`src/rtl/conv_column_mac.sv`:
```
// Streaming 3x3 convolution window MAC: accepts three pixel columns, pairs each with
// the weights fetched one cycle later by cnt, and emits the signed 20-bit window sum.
module conv_column_mac (
    input  logic        clk,
    input  logic        rst,
    input  logic        start,
    input  logic        abort,
    input  logic [23:0] pix_col,
    input  logic        in_valid,
    output logic        in_ready,
    output logic [1:0]  cnt,
    input  logic [7:0]  w0,
    input  logic [7:0]  w1,
    input  logic [7:0]  w2,
    output logic [19:0] result,
    output logic        out_valid,
    input  logic        out_ready
);

    typedef enum logic [1:0] {IDLE, RUN, WAIT, DONE} state_e;

    state_e             state_q;
    logic [1:0]         cnt_q;
    logic [23:0]        pix_q;
    logic               s1_valid_q;
    logic               in_ready_q;
    logic               out_valid_q;
    logic signed [19:0] acc_q;
    logic signed [19:0] result_q;

    // Pixels are zero-extended and weights sign-extended to 17 bits so every
    // product is exact in 17-bit signed arithmetic.
    logic signed [16:0] px0, px1, px2;
    logic signed [16:0] wx0, wx1, wx2;
    logic signed [16:0] prod0, prod1, prod2;
    logic signed [19:0] col_sum;
    logic signed [19:0] acc_d;

    assign px0 = {9'd0, pix_q[7:0]};
    assign px1 = {9'd0, pix_q[15:8]};
    assign px2 = {9'd0, pix_q[23:16]};
    assign wx0 = {{9{w0[7]}}, w0};
    assign wx1 = {{9{w1[7]}}, w1};
    assign wx2 = {{9{w2[7]}}, w2};

    assign prod0   = px0 * wx0;
    assign prod1   = px1 * wx1;
    assign prod2   = px2 * wx2;
    assign col_sum = {{3{prod0[16]}}, prod0} + {{3{prod1[16]}}, prod1} + {{3{prod2[16]}}, prod2};
    assign acc_d   = acc_q + col_sum;

    // NOTE: all state below updates with non-blocking assignments so every branch
    // reads the values from before the edge, independent of statement order.
    always_ff @(posedge clk or posedge rst) begin
        if (rst) begin
            state_q     <= IDLE;
            cnt_q       <= 2'd0;
            pix_q       <= 24'd0;
            s1_valid_q  <= 1'b0;
            in_ready_q  <= 1'b0;
            out_valid_q <= 1'b0;
            acc_q       <= 20'sd0;
            result_q    <= 20'sd0;
        end else if (abort) begin
            state_q     <= IDLE;
            cnt_q       <= 2'd0;
            s1_valid_q  <= 1'b0;
            in_ready_q  <= 1'b0;
            out_valid_q <= 1'b0;
            acc_q       <= 20'sd0;
        end else begin
            s1_valid_q <= 1'b0;
            if (s1_valid_q) begin
                acc_q <= acc_d;
            end
            case (state_q)
                IDLE: begin
                    if (start) begin
                        state_q    <= RUN;
                        in_ready_q <= 1'b1;
                    end
                end
                RUN: begin
                    if (in_valid && in_ready_q) begin
                        pix_q      <= pix_col;
                        s1_valid_q <= 1'b1;
                        if (cnt_q == 2'd2) begin
                            cnt_q      <= 2'd0;
                            state_q    <= WAIT;
                            in_ready_q <= 1'b0;
                        end else begin
                            cnt_q <= cnt_q + 2'd1;
                        end
                    end
                end
                WAIT: begin
                    // Column 2 is in pix_q and its weights have just arrived.
                    result_q    <= acc_d;
                    out_valid_q <= 1'b1;
                    state_q     <= DONE;
                end
                DONE: begin
                    if (out_ready) begin
                        out_valid_q <= 1'b0;
                        acc_q       <= 20'sd0;
                        if (start) begin
                            state_q    <= RUN;
                            in_ready_q <= 1'b1;
                        end else begin
                            state_q <= IDLE;
                        end
                    end
                end
                default: state_q <= IDLE;
            endcase
        end
    end

    assign in_ready  = in_ready_q;
    assign cnt       = cnt_q;
    assign result    = result_q;
    assign out_valid = out_valid_q;

endmodule

```
`config.mk`:
```
export PLATFORM = ihp-sg13g2
export DESIGN_NAME = conv_column_mac
export DESIGN_NICKNAME = d
export VERILOG_FILES = /design/src/rtl/conv_column_mac.sv
export SDC_FILE = /design/constraint.sdc
export NUM_CORES = 1
export LEC_CHECK = 0
export BUFFER_PORTS_ARGS = -buffer_cell sg13g2_buf_2
export CAP_MARGIN = 0
export CORE_AREA = 18 18 263 266
export CTS_CLUSTER_DIAMETER = 100
export CTS_CLUSTER_SIZE = 6
export DETAILED_ROUTE_END_ITERATION = 12
export DIE_AREA = 0 0 281 284
export PLACE_DENSITY_LB_ADDON = 0.05
export SYNTH_ARGS = -nofsm -noshare
export SYNTH_HDL_FRONTEND = slang
export SYNTH_SLANG_ARGS = --single-unit
```
`constraint.sdc`:
```
create_clock -name clk -period 4.2 [get_ports clk]
set_input_delay 0.42 -clock clk [delete_from_list [all_inputs] [get_ports clk]]
set_output_delay 0.42 -clock clk [all_outputs]
set_load 0.05 [all_outputs]
```
==> results of run 1 <==
==> logic make-up (layout without fill, tap and decap cells) <==
kind of cell / Yosys count / count (layout) / synth area share [%]
multiplexers: 35 / 35 / 2.678
buffers and inverters: 260 / 476 / 9.833
AO/OA/AOI/OAI: 460 / 460 / 19.45
AND/OR/NAND/NOR: 825 / 825 / 29.00
flip-flops: 71 / 71 / 14.67
XOR/XNOR: 398 / 398 / 24.36
==> worst max-delay path, delay by kind of cell, from the launching register on <==
| family | cells | cell delay (ps) |
|---|---|---|
| XOR/XNOR | 5 | 790 |
| AO/OA/AOI/OAI | 13 | 1790 |
| buffers and inverters | 1 | 140 |
| AND/OR/NAND/NOR | 5 | 690 |
| multiplexers | 1 | 150 |
| flip-flops | 1 | 280 |
==> synthesized netlist by cell type (all sizes together), types with 51 or more instances <==
master and n:
nand2 332, xnor2 291, o21ai 207, buf 188
nor2 137, a21oi 123, xor2 107, inv 72
dfrbpq 71, a21o 64, nand2b 64, nor2b 51
==> layout make-up <==
cell class                 instances  area (um2)
inverter                          72       393.7
clock inverter                     9       48.99
clock buffer                      17       749.3
sequential                        71        3505
multi-input combinational       1718       17990
fill                            3938       34220
timing repair buffer             378        3123
==> routing by layer <==
| layer | vias to the layer above | routed length (um) | track usage [%] |
|---|---|---|---|
| Metal1 | 7196 | - | - |
| Metal4 | 0 | 1336 | 0 |
| Metal5 | - | 0 | 0 |
| Metal2 | 6015 | 29620 | 21.89 |
| Metal3 | 232 | 23370 | 14.02 |
==> per-stage QoR <==
stage	util, %	instance area, um2
after floorplan	-	23710
after detailed placement	40.45	24280
after global placement	40.45	24280
final	43.00	25810
after global routing	43.00	25810
after CTS	41.78	25080
==> how the worst min path moves through the flow <==
stage,from,to
4_1_cts,pix_col[11],pix_q[11]$_DFFE_PP0P_
2_1_floorplan,acc_q[19]$_DFF_PP0_,acc_q[19]$_DFF_PP0_
6_report,pix_col[11],pix_q[11]$_DFFE_PP0P_
3_5_place_dp,result[0]$_DFFE_PP0P_,result[0]$_DFFE_PP0P_
5_1_grt,pix_col[6],pix_q[6]$_DFFE_PP0P_
3_3_place_gp,result[0]$_DFFE_PP0P_,result[0]$_DFFE_PP0P_
==> registers in the layout, indices dropped and copies added (netlist names) <==
signal      flops
acc_q          20
s1_valid_q      1
result         20
in_ready        1
pix_q          24
cnt             2
state_q         2
out_valid       1
==> timing repair <==
action,CTS,global route
setup buffers,0,64
endpoints found under the setup margin,0,14
resized for setup,0,68
==> run metrics, run 1 <==
outcome=finished with violations; failing checks=max-fanout violations; crit path DAT=4140 ps; RSZ-0062 raised after global routing=true; number of clock sinks=71; Mean Syn Cell Area=11.57 um2; Tapcell Cnt=0; flop-to-flop setup slack=230 ps; Worst setup EP type=flip-flop; Avg Vias per Cell=5.935; I/O pins=78; max-capacitance violation count=0; Startpoint Class=flip-flop; worst setup path end=result[19]$_DFFE_PP0P_; Pre-antenna DRT Iters=4; Worst-path clk slew=30 ps; Total GRT Usage=8.764%; pre-CTS setup slack=-69.35 ps; die height=284 um; share of layout cells above drive strength 1=8.477%; Die Width=281 um; Synth area leader=xnor2_1; final cycle utilization of the critical path=94.48%; commonest non-fill, non-tap cell in the layout=nand2_1; WP data required=4380 ps; Rel. slew slack=78.05%; min setup slack post-route=232.0 ps; Port Buffers=77; post-DP HPWL=45,650 um; largest net degree at the start of global routing=17; Total Routed Length=54,320 um; Register-to-Register Path Depth=25; Slew Limit Fails=0; yosys warns=1; Gate Count Post-Synth=2,049; GR Overflow Total=0; Synth cell types=33; Fin. Hold Viols=0; worst slew pin tran=550.3 ps; endpoints failing setup=0; FMAX=252.0 MHz; max-fanout violation count=1; CP max-delay cell=dfrbpq_1; Clk Latency, worst-skew pair=310 ps; GPL Wtd Cong=0.4679; dpl cells=2,175; Longest Clk Path Bufs=2; Routed Antenna Nets=0; Yosys reg bits=71; DRC=0; worst r2r src=pix_q[20]$_DFFE_PP0P_; CTS tree=built; Core ar.=60,030 um2; crit path max fanout=7; DR WL/cell=23.98 um; hold depth=3; hold crit path type=input port to flip-flop; Final Skew=7.980 ps; commonest cells after routing, fill and taps aside=nand2_1, xnor2_1, buf_1; worst hold margin=279.0 ps; # hold bufs at CTS=0; Reg-to-Reg End=result[19]$_DFFE_PP0P_; crit path kind=flip-flop to flip-flop; # H-tree levels=4; vias in the first global route=13,007; Synth-to-Final Area Change=8.861%; ant diodes=0; Post-Layout Cell Count=2,265; first-pass GRT wire length=83,020 um; Largest stage delay, worst path=280 ps; post-route setup TNS=0 ps; Tmin final=3968 ps; initial core utilization=39.50%; Via Count=13,443; top cells by area, synth=xnor2_1, dfrbpq_1, nand2_1; TritonCTS buffer count=17; Mapped Nets=2,103; Yosys top cell area share=17.81%; Root Driver=buf_8; row cnt=65; ys flop type=dfrbpq_1; die area=79,800 um2; sequential share of the synthesized area=14.67%; drt initial violations=589; initial antenna violation count=0; Cell Area, Synth=23,710 um2; launch point of the worst path=pix_q[20]$_DFFE_PP0P_; fin nets=2,312
Power of run 1 is left out: the tool's default activity adds up to more than one toggle a clock period on the data nets, which glitch-free logic cannot reach.
==> inputs of run 2 (changes only) <==
Settings changed: ABC_AREA from default to 1, CORE_AREA 18 18 263 266 to 18 18 255 258, DIE_AREA 0 0 281 284 to 0 0 273 276.
==> run metrics, run 2 <==
outcome=finished with violations (unchanged); failing checks=max-fanout violations (unchanged); Worst setup EP type=flip-flop (unchanged); delay-heaviest family, CP=XOR/XNOR gates (was compound AO/OA/AOI/OAI gates); sequential share of the synthesized area=15.63% (was 14.67%); pre-CTS setup slack=14.39 ps (was -69.35 ps); Rel. slew slack=77.35% (was 78.05%); most used cell, CP=nand2_2; drt initial violations=371 (was 589); Metal3 Use GR=13.29% (was 14.02%); CP max-delay cell=buf_2 (was dfrbpq_1); post-DP HPWL=39,290 um (was 45,650 um); global-route track usage on Metal4=0% (unchanged); WP data required=4370 ps (was 4380 ps); Synth area leader=xnor2_1 (unchanged); Root Driver=buf_8 (unchanged); commonest cells after routing, fill and taps aside=nand2_1, xnor2_1, inv_1 (was nand2_1, xnor2_1, buf_1); ant diodes=0 (unchanged); initial core utilization=39.50% (about the same); ys flop type=dfrbpq_1 (unchanged); Tapcell Cnt=0 (unchanged); Yosys top cell area share=16.11% (was 17.81%); DRC=0 (unchanged); crit path max fanout=6 (was 7); Top reg by flops=pix_q (unchanged); endpoints failing setup=0 (unchanged); Synth cell types=35 (was 33); Mean Syn Cell Area=11.14 um2 (was 11.57 um2); yosys warns=1 (unchanged); Via Count=11,504 (was 13,443); GRT busiest layer=Metal2 (unchanged); Slew Limit Fails=0 (unchanged); Die Width=273 um (was 281 um); commonest non-fill, non-tap cell in the layout=nand2_1 (unchanged); Avg Vias per Cell=5.502 (was 5.935); Largest stage delay, worst path=200 ps (was 280 ps); Cell Area, Synth=22,260 um2 (was 23,710 um2); final cycle utilization of the critical path=89.83% (was 94.48%); footprint of the multi-input gates=16,180 um2 (was 17,990 um2); FF+latch area=3496 um2 (was 3505 um2); crit path DAT=3950 ps (was 4140 ps); Total GRT Usage=8.005% (was 8.764%); I/O pins=78 (unchanged); hold crit path type=input port to flip-flop (unchanged); Tmin final=3773 ps (was 3968 ps); Gate Count Post-Synth=1,998 (was 2,049); Yosys reg bits=71 (unchanged); max-capacitance violation count=0 (unchanged); GPL Wtd Cong=0.4762 (was 0.4679); die height=276 um (was 284 um); row cnt=63 (was 65); GR Overflow Total=0 (unchanged); top-count cell post-synth=nand2_1 (unchanged); crit path kind=input port to flip-flop (was flip-flop to flip-flop); Port Buffers=77 (unchanged); Layout fillers=3,786 (was 3,938); Fin. Hold Viols=0 (unchanged); Worst-path clk slew=30 ps (about the same); Core ar.=56,350 um2 (was 60,030 um2); Pre-antenna DRT Iters=4 (unchanged); Buf/Inv on CP=5 (was 1); first-pass GRT wire length=71,060 um (was 83,020 um); initial antenna violation count=0 (unchanged); Longest Clk Path Bufs=2 (unchanged); number of clock sinks=71 (unchanged); Final Skew=10.81 ps (was 7.980 ps); DR WL/cell=21.50 um (was 23.98 um); # H-tree levels=4 (unchanged); Clk Latency, worst-skew pair=310 ps (about the same); Routed Antenna Nets=0 (unchanged); Startpoint Class=input port (was flip-flop); worst slew pin tran=568.1 ps (was 550.3 ps); share of layout cells above drive strength 1=11.91% (was 8.477%); die area=75,350 um2 (was 79,800 um2); Largest register FFs=24 (unchanged); largest net degree at the start of global routing=17 (unchanged); min setup slack post-route=427.2 ps (was 232.0 ps); Metal2 usage=19.24% (was 21.89%); max-fanout violation count=1 (unchanged); Mapped Nets=2,052 (was 2,103); TritonCTS buffer count=17 (unchanged); Synth-to-Final Area Change=3.342% (was 8.861%); fin nets=2,138 (was 2,312); top cells by area, synth=xnor2_1, dfrbpq_1, nand2_1 (unchanged); synth cell count leaders=nand2_1, xnor2_1, inv_1 (was nand2_1, xnor2_1, o21ai_1); CTS tree=built (unchanged); FMAX=265.1 MHz (was 252.0 MHz); Total Routed Length=44,960 um (was 54,320 um); vias in the first global route=11,451 (was 13,007)
-- run 2: area by class of cell --
class | instances | share of cell area, %
Clock inverter | 9 | 0.2130
Sequential cell | 71 | 15.20
Multi-Input combinational cell | 1619 | 70.34
Clock buffer | 17 | 3.258
Inverter | 234 | 5.814
Timing Repair Buffer | 141 | 5.175
-- run 2: per-layer routing --
| metal | wire, um | vias to the layer above |
|---|---|---|
| Metal1 | - | 6403 |
| Metal2 | 24270 | 4981 |
| Metal3 | 19860 | 120 |
| Metal4 | 830 | 0 |
| Metal5 | 0 | - |
-- run 2: cells by family (layout without fill, tap and decap cells) --
| kind of cell | Yosys count | after routing | synth area share, % |
|---|---|---|---|
| flops | 71 | 71 | 15.63 |
| compound gates | 252 | 252 | 10.67 |
| simple gates | 984 | 984 | 36.60 |
| mux | 21 | 21 | 1.712 |
| buf+inv | 308 | 401 | 11.78 |
| xor+xnor | 362 | 362 | 23.61 |
-- run 2: worst paths after layout --
kind / start / to / slack (ps) / cells past startpoint
worst max-delay path: w1[7] / result[19]$_DFFE_PP0P_ / 430 / 36
worst max register to register: pix_q[11]$_DFFE_PP0P_ / result[19]$_DFFE_PP0P_ / 470 / 36
max in group asynchronous: rst / acc_q[1]$_DFF_PP0_ / 3060 / 5
min in group asynchronous: rst / result[8]$_DFFE_PP0P_ / 460 / 2
worst min-delay path: pix_col[0] / pix_q[0]$_DFFE_PP0P_ / 270 / 3
worst min register to register: result[15]$_DFFE_PP0P_ / result[15]$_DFFE_PP0P_ / 300 / 2
-- run 2: worst min-delay path: stages --
cell and delay [ps]:
buf_2 60, nand2_1 30, o21ai_1 40
-- run 2: repair_timing --
item / in CTS / in global routing
endpoints found under the setup margin: 0 / 10
hold buffers: 0 / 0
setup buffers: 0 / 13
resized for setup: 0 / 20
-- run 2: through the flow --
stage / TNS [ps] / instance area (um2) / hold WS, ps / utilization, % / std cells
after detailed placement: 0 / 22040 / 294.5 / 39.12 / 2052
after global routing: -24.15 / 23000 / 214.3 / 40.82 / 2091
after global placement: 0 / 22040 / 295.3 / 39.12 / 2052
after floorplan: 0 / 22260 / 289.2 / - / 1998
final: 0 / 23000 / 268.2 / 40.82 / 2091
after CTS: 0 / 22840 / 240.2 / 40.53 / 2078
Power of run 2 is left out for the same reason.
==> inputs of run 3 (changes only) <==
Settings changed: MAX_ROUTING_LAYER from default to Metal4.
==> run metrics, run 3 (same netlist as run 2, synthesis figures left out) <==
crit path max fanout=6 (unchanged); CTS tree=built (unchanged); share of layout cells above drive strength 1=11.91% (unchanged); crit path kind=input port to flip-flop (unchanged); commonest non-fill, non-tap cell in the layout=nand2_1 (unchanged); initial antenna violation count=0 (unchanged); Finished Cell Area=23,000 um2 (unchanged); flop-to-flop setup slack=450 ps (was 470 ps); Fin. Hold Viols=0 (unchanged); Worst-path clk slew=30 ps (about the same); crit path DAT=3960 ps (was 3950 ps); max-fanout violation count=1 (unchanged); drt initial violations=425 (was 371); Core ar.=56,350 um2 (unchanged); Largest register FFs=24 (unchanged); Clk Latency, worst-skew pair=320 ps (was 310 ps); CP max-delay cell=buf_2 (unchanged); post-DP HPWL=39,290 um (unchanged); outcome=finished with violations (unchanged); Tapcell Cnt=0 (unchanged); Metal3 Use GR=13.28% (was 13.29%); Longest Clk Path Bufs=2 (unchanged); die height=276 um (unchanged); Avg Vias per Cell=5.478 (was 5.502); global-route track usage on Metal4=0% (unchanged); fin nets=2,138 (unchanged); Tmin final=3788 ps (was 3773 ps); I/O pins=78 (unchanged); ant diodes=0 (unchanged); Routed Antenna Nets=0 (unchanged); Metal2 Wirelength=24,570 um (was 24,270 um); DRC=0 (unchanged); GRT busiest layer=Metal2 (unchanged); largest net degree at the start of global routing=17 (unchanged); Port Buffers=77 (unchanged); max-capacitance violation count=0 (unchanged); Startpoint Class=input port (unchanged); Via Count=11,455 (was 11,504); DR WL/cell=21.51 um (was 21.50 um); Metal3 wire length=19,840 um (was 19,860 um); # hold bufs at CTS=0 (unchanged); Metal4 routed WL=564 um (was 830 um); Total Routed Length=44,980 um (was 44,960 um); first-pass GRT wire length=71,150 um (was 71,060 um); WP data required=4380 ps (was 4370 ps); GPL Wtd Cong=0.5883 (was 0.4762); Worst setup EP type=flip-flop (unchanged); worst slew pin tran=564.2 ps (was 568.1 ps); worst hold margin=265.9 ps (was 268.2 ps); most used cell, CP=nand2_2 (unchanged); TritonCTS buffer count=17 (unchanged); hold crit path type=input port to flip-flop (unchanged); Slew Limit Fails=0 (unchanged); Largest stage delay, worst path=200 ps (about the same); die area=75,350 um2 (unchanged); FMAX=264.0 MHz (was 265.1 MHz); Die Width=273 um (unchanged); final cycle utilization of the critical path=90.20% (was 89.83%); GR Overflow Total=0 (unchanged); Top reg by flops=pix_q (unchanged); row cnt=63 (unchanged); Post-DP Area=22,040 um2 (unchanged); Total GRT Usage=11.02% (was 8.005%); commonest cells after routing, fill and taps aside=nand2_1, xnor2_1, inv_1 (unchanged); Synth-to-Final Area Change=3.342% (unchanged); endpoints failing setup=0 (unchanged); Metal2 usage=19.25% (was 19.24%); number of clock sinks=71 (unchanged); Final Skew=15.22 ps (was 10.81 ps); # H-tree levels=4 (unchanged); Pre-antenna DRT Iters=4 (unchanged); vias in the first global route=11,497 (was 11,451); initial core utilization=39.50% (unchanged); failing checks=max-fanout violations (unchanged); Rel. slew slack=77.50% (was 77.35%); Root Driver=buf_8 (unchanged)
run 3: cell counts in the layout (fill, tap and decap cells not counted):
Identical to the previous run, type by type.
run 3: what timing repair did:
| item | 4_1_cts | 5_1_grt |
|---|---|---|
| setup buffers | 0 | 13 |
| endpoints found under the setup margin | 0 | 10 |
| gates resized for setup | 0 | 20 |
run 3: per-stage QoR:
step	utilization [%]	setup TNS, ps	cells	setup WS [ps]
6_report	40.82	0	2091	411.6
5_1_grt	40.82	-41.66	2091	-24.94
4_1_cts	40.53	0	2078	220.1
3_5_place_dp	39.12	0	2052	14.39
3_3_place_gp	39.12	0	2052	94.14
2_1_floorplan	-	0	1998	811.5
run 3: cell type report:
class | instances | area [um2]
clock buffer | 17 | 749.3
multi-input combinational | 1619 | 16180
fill | 3786 | 33350
timing repair buffer | 141 | 1190
inverter | 234 | 1337
sequential | 71 | 3496
clock inverter | 9 | 48.99
run 3: per-layer routing:
metal   up-vias  share of wire, %
Metal2     4947                55
Metal5        -                 0
Metal3      105                44
Metal1     6403                 -
Metal4        0               1.3
run 3: final timing paths:
check	depth (start not counted)	start	to
min	3	pix_col[0]	pix_q[0]$_DFFE_PP0P_
max reg2reg	37	pix_q[10]$_DFFE_PP0P_	result[19]$_DFFE_PP0P_
min reg2reg	2	result[9]$_DFFE_PP0P_	result[9]$_DFFE_PP0P_
min in group asynchronous	2	rst	result[8]$_DFFE_PP0P_
max	36	w1[7]	result[19]$_DFFE_PP0P_
max in group asynchronous	5	rst	acc_q[1]$_DFF_PP0_
run 3: critical path, delay by kind of cell:
kind | cells | cell delay [ps]
compound gates | 1 | 50
xor+xnor | 12 | 1740
buf+inv | 5 | 520
simple gates | 18 | 1190
Power of run 3 is left out for the same reason.
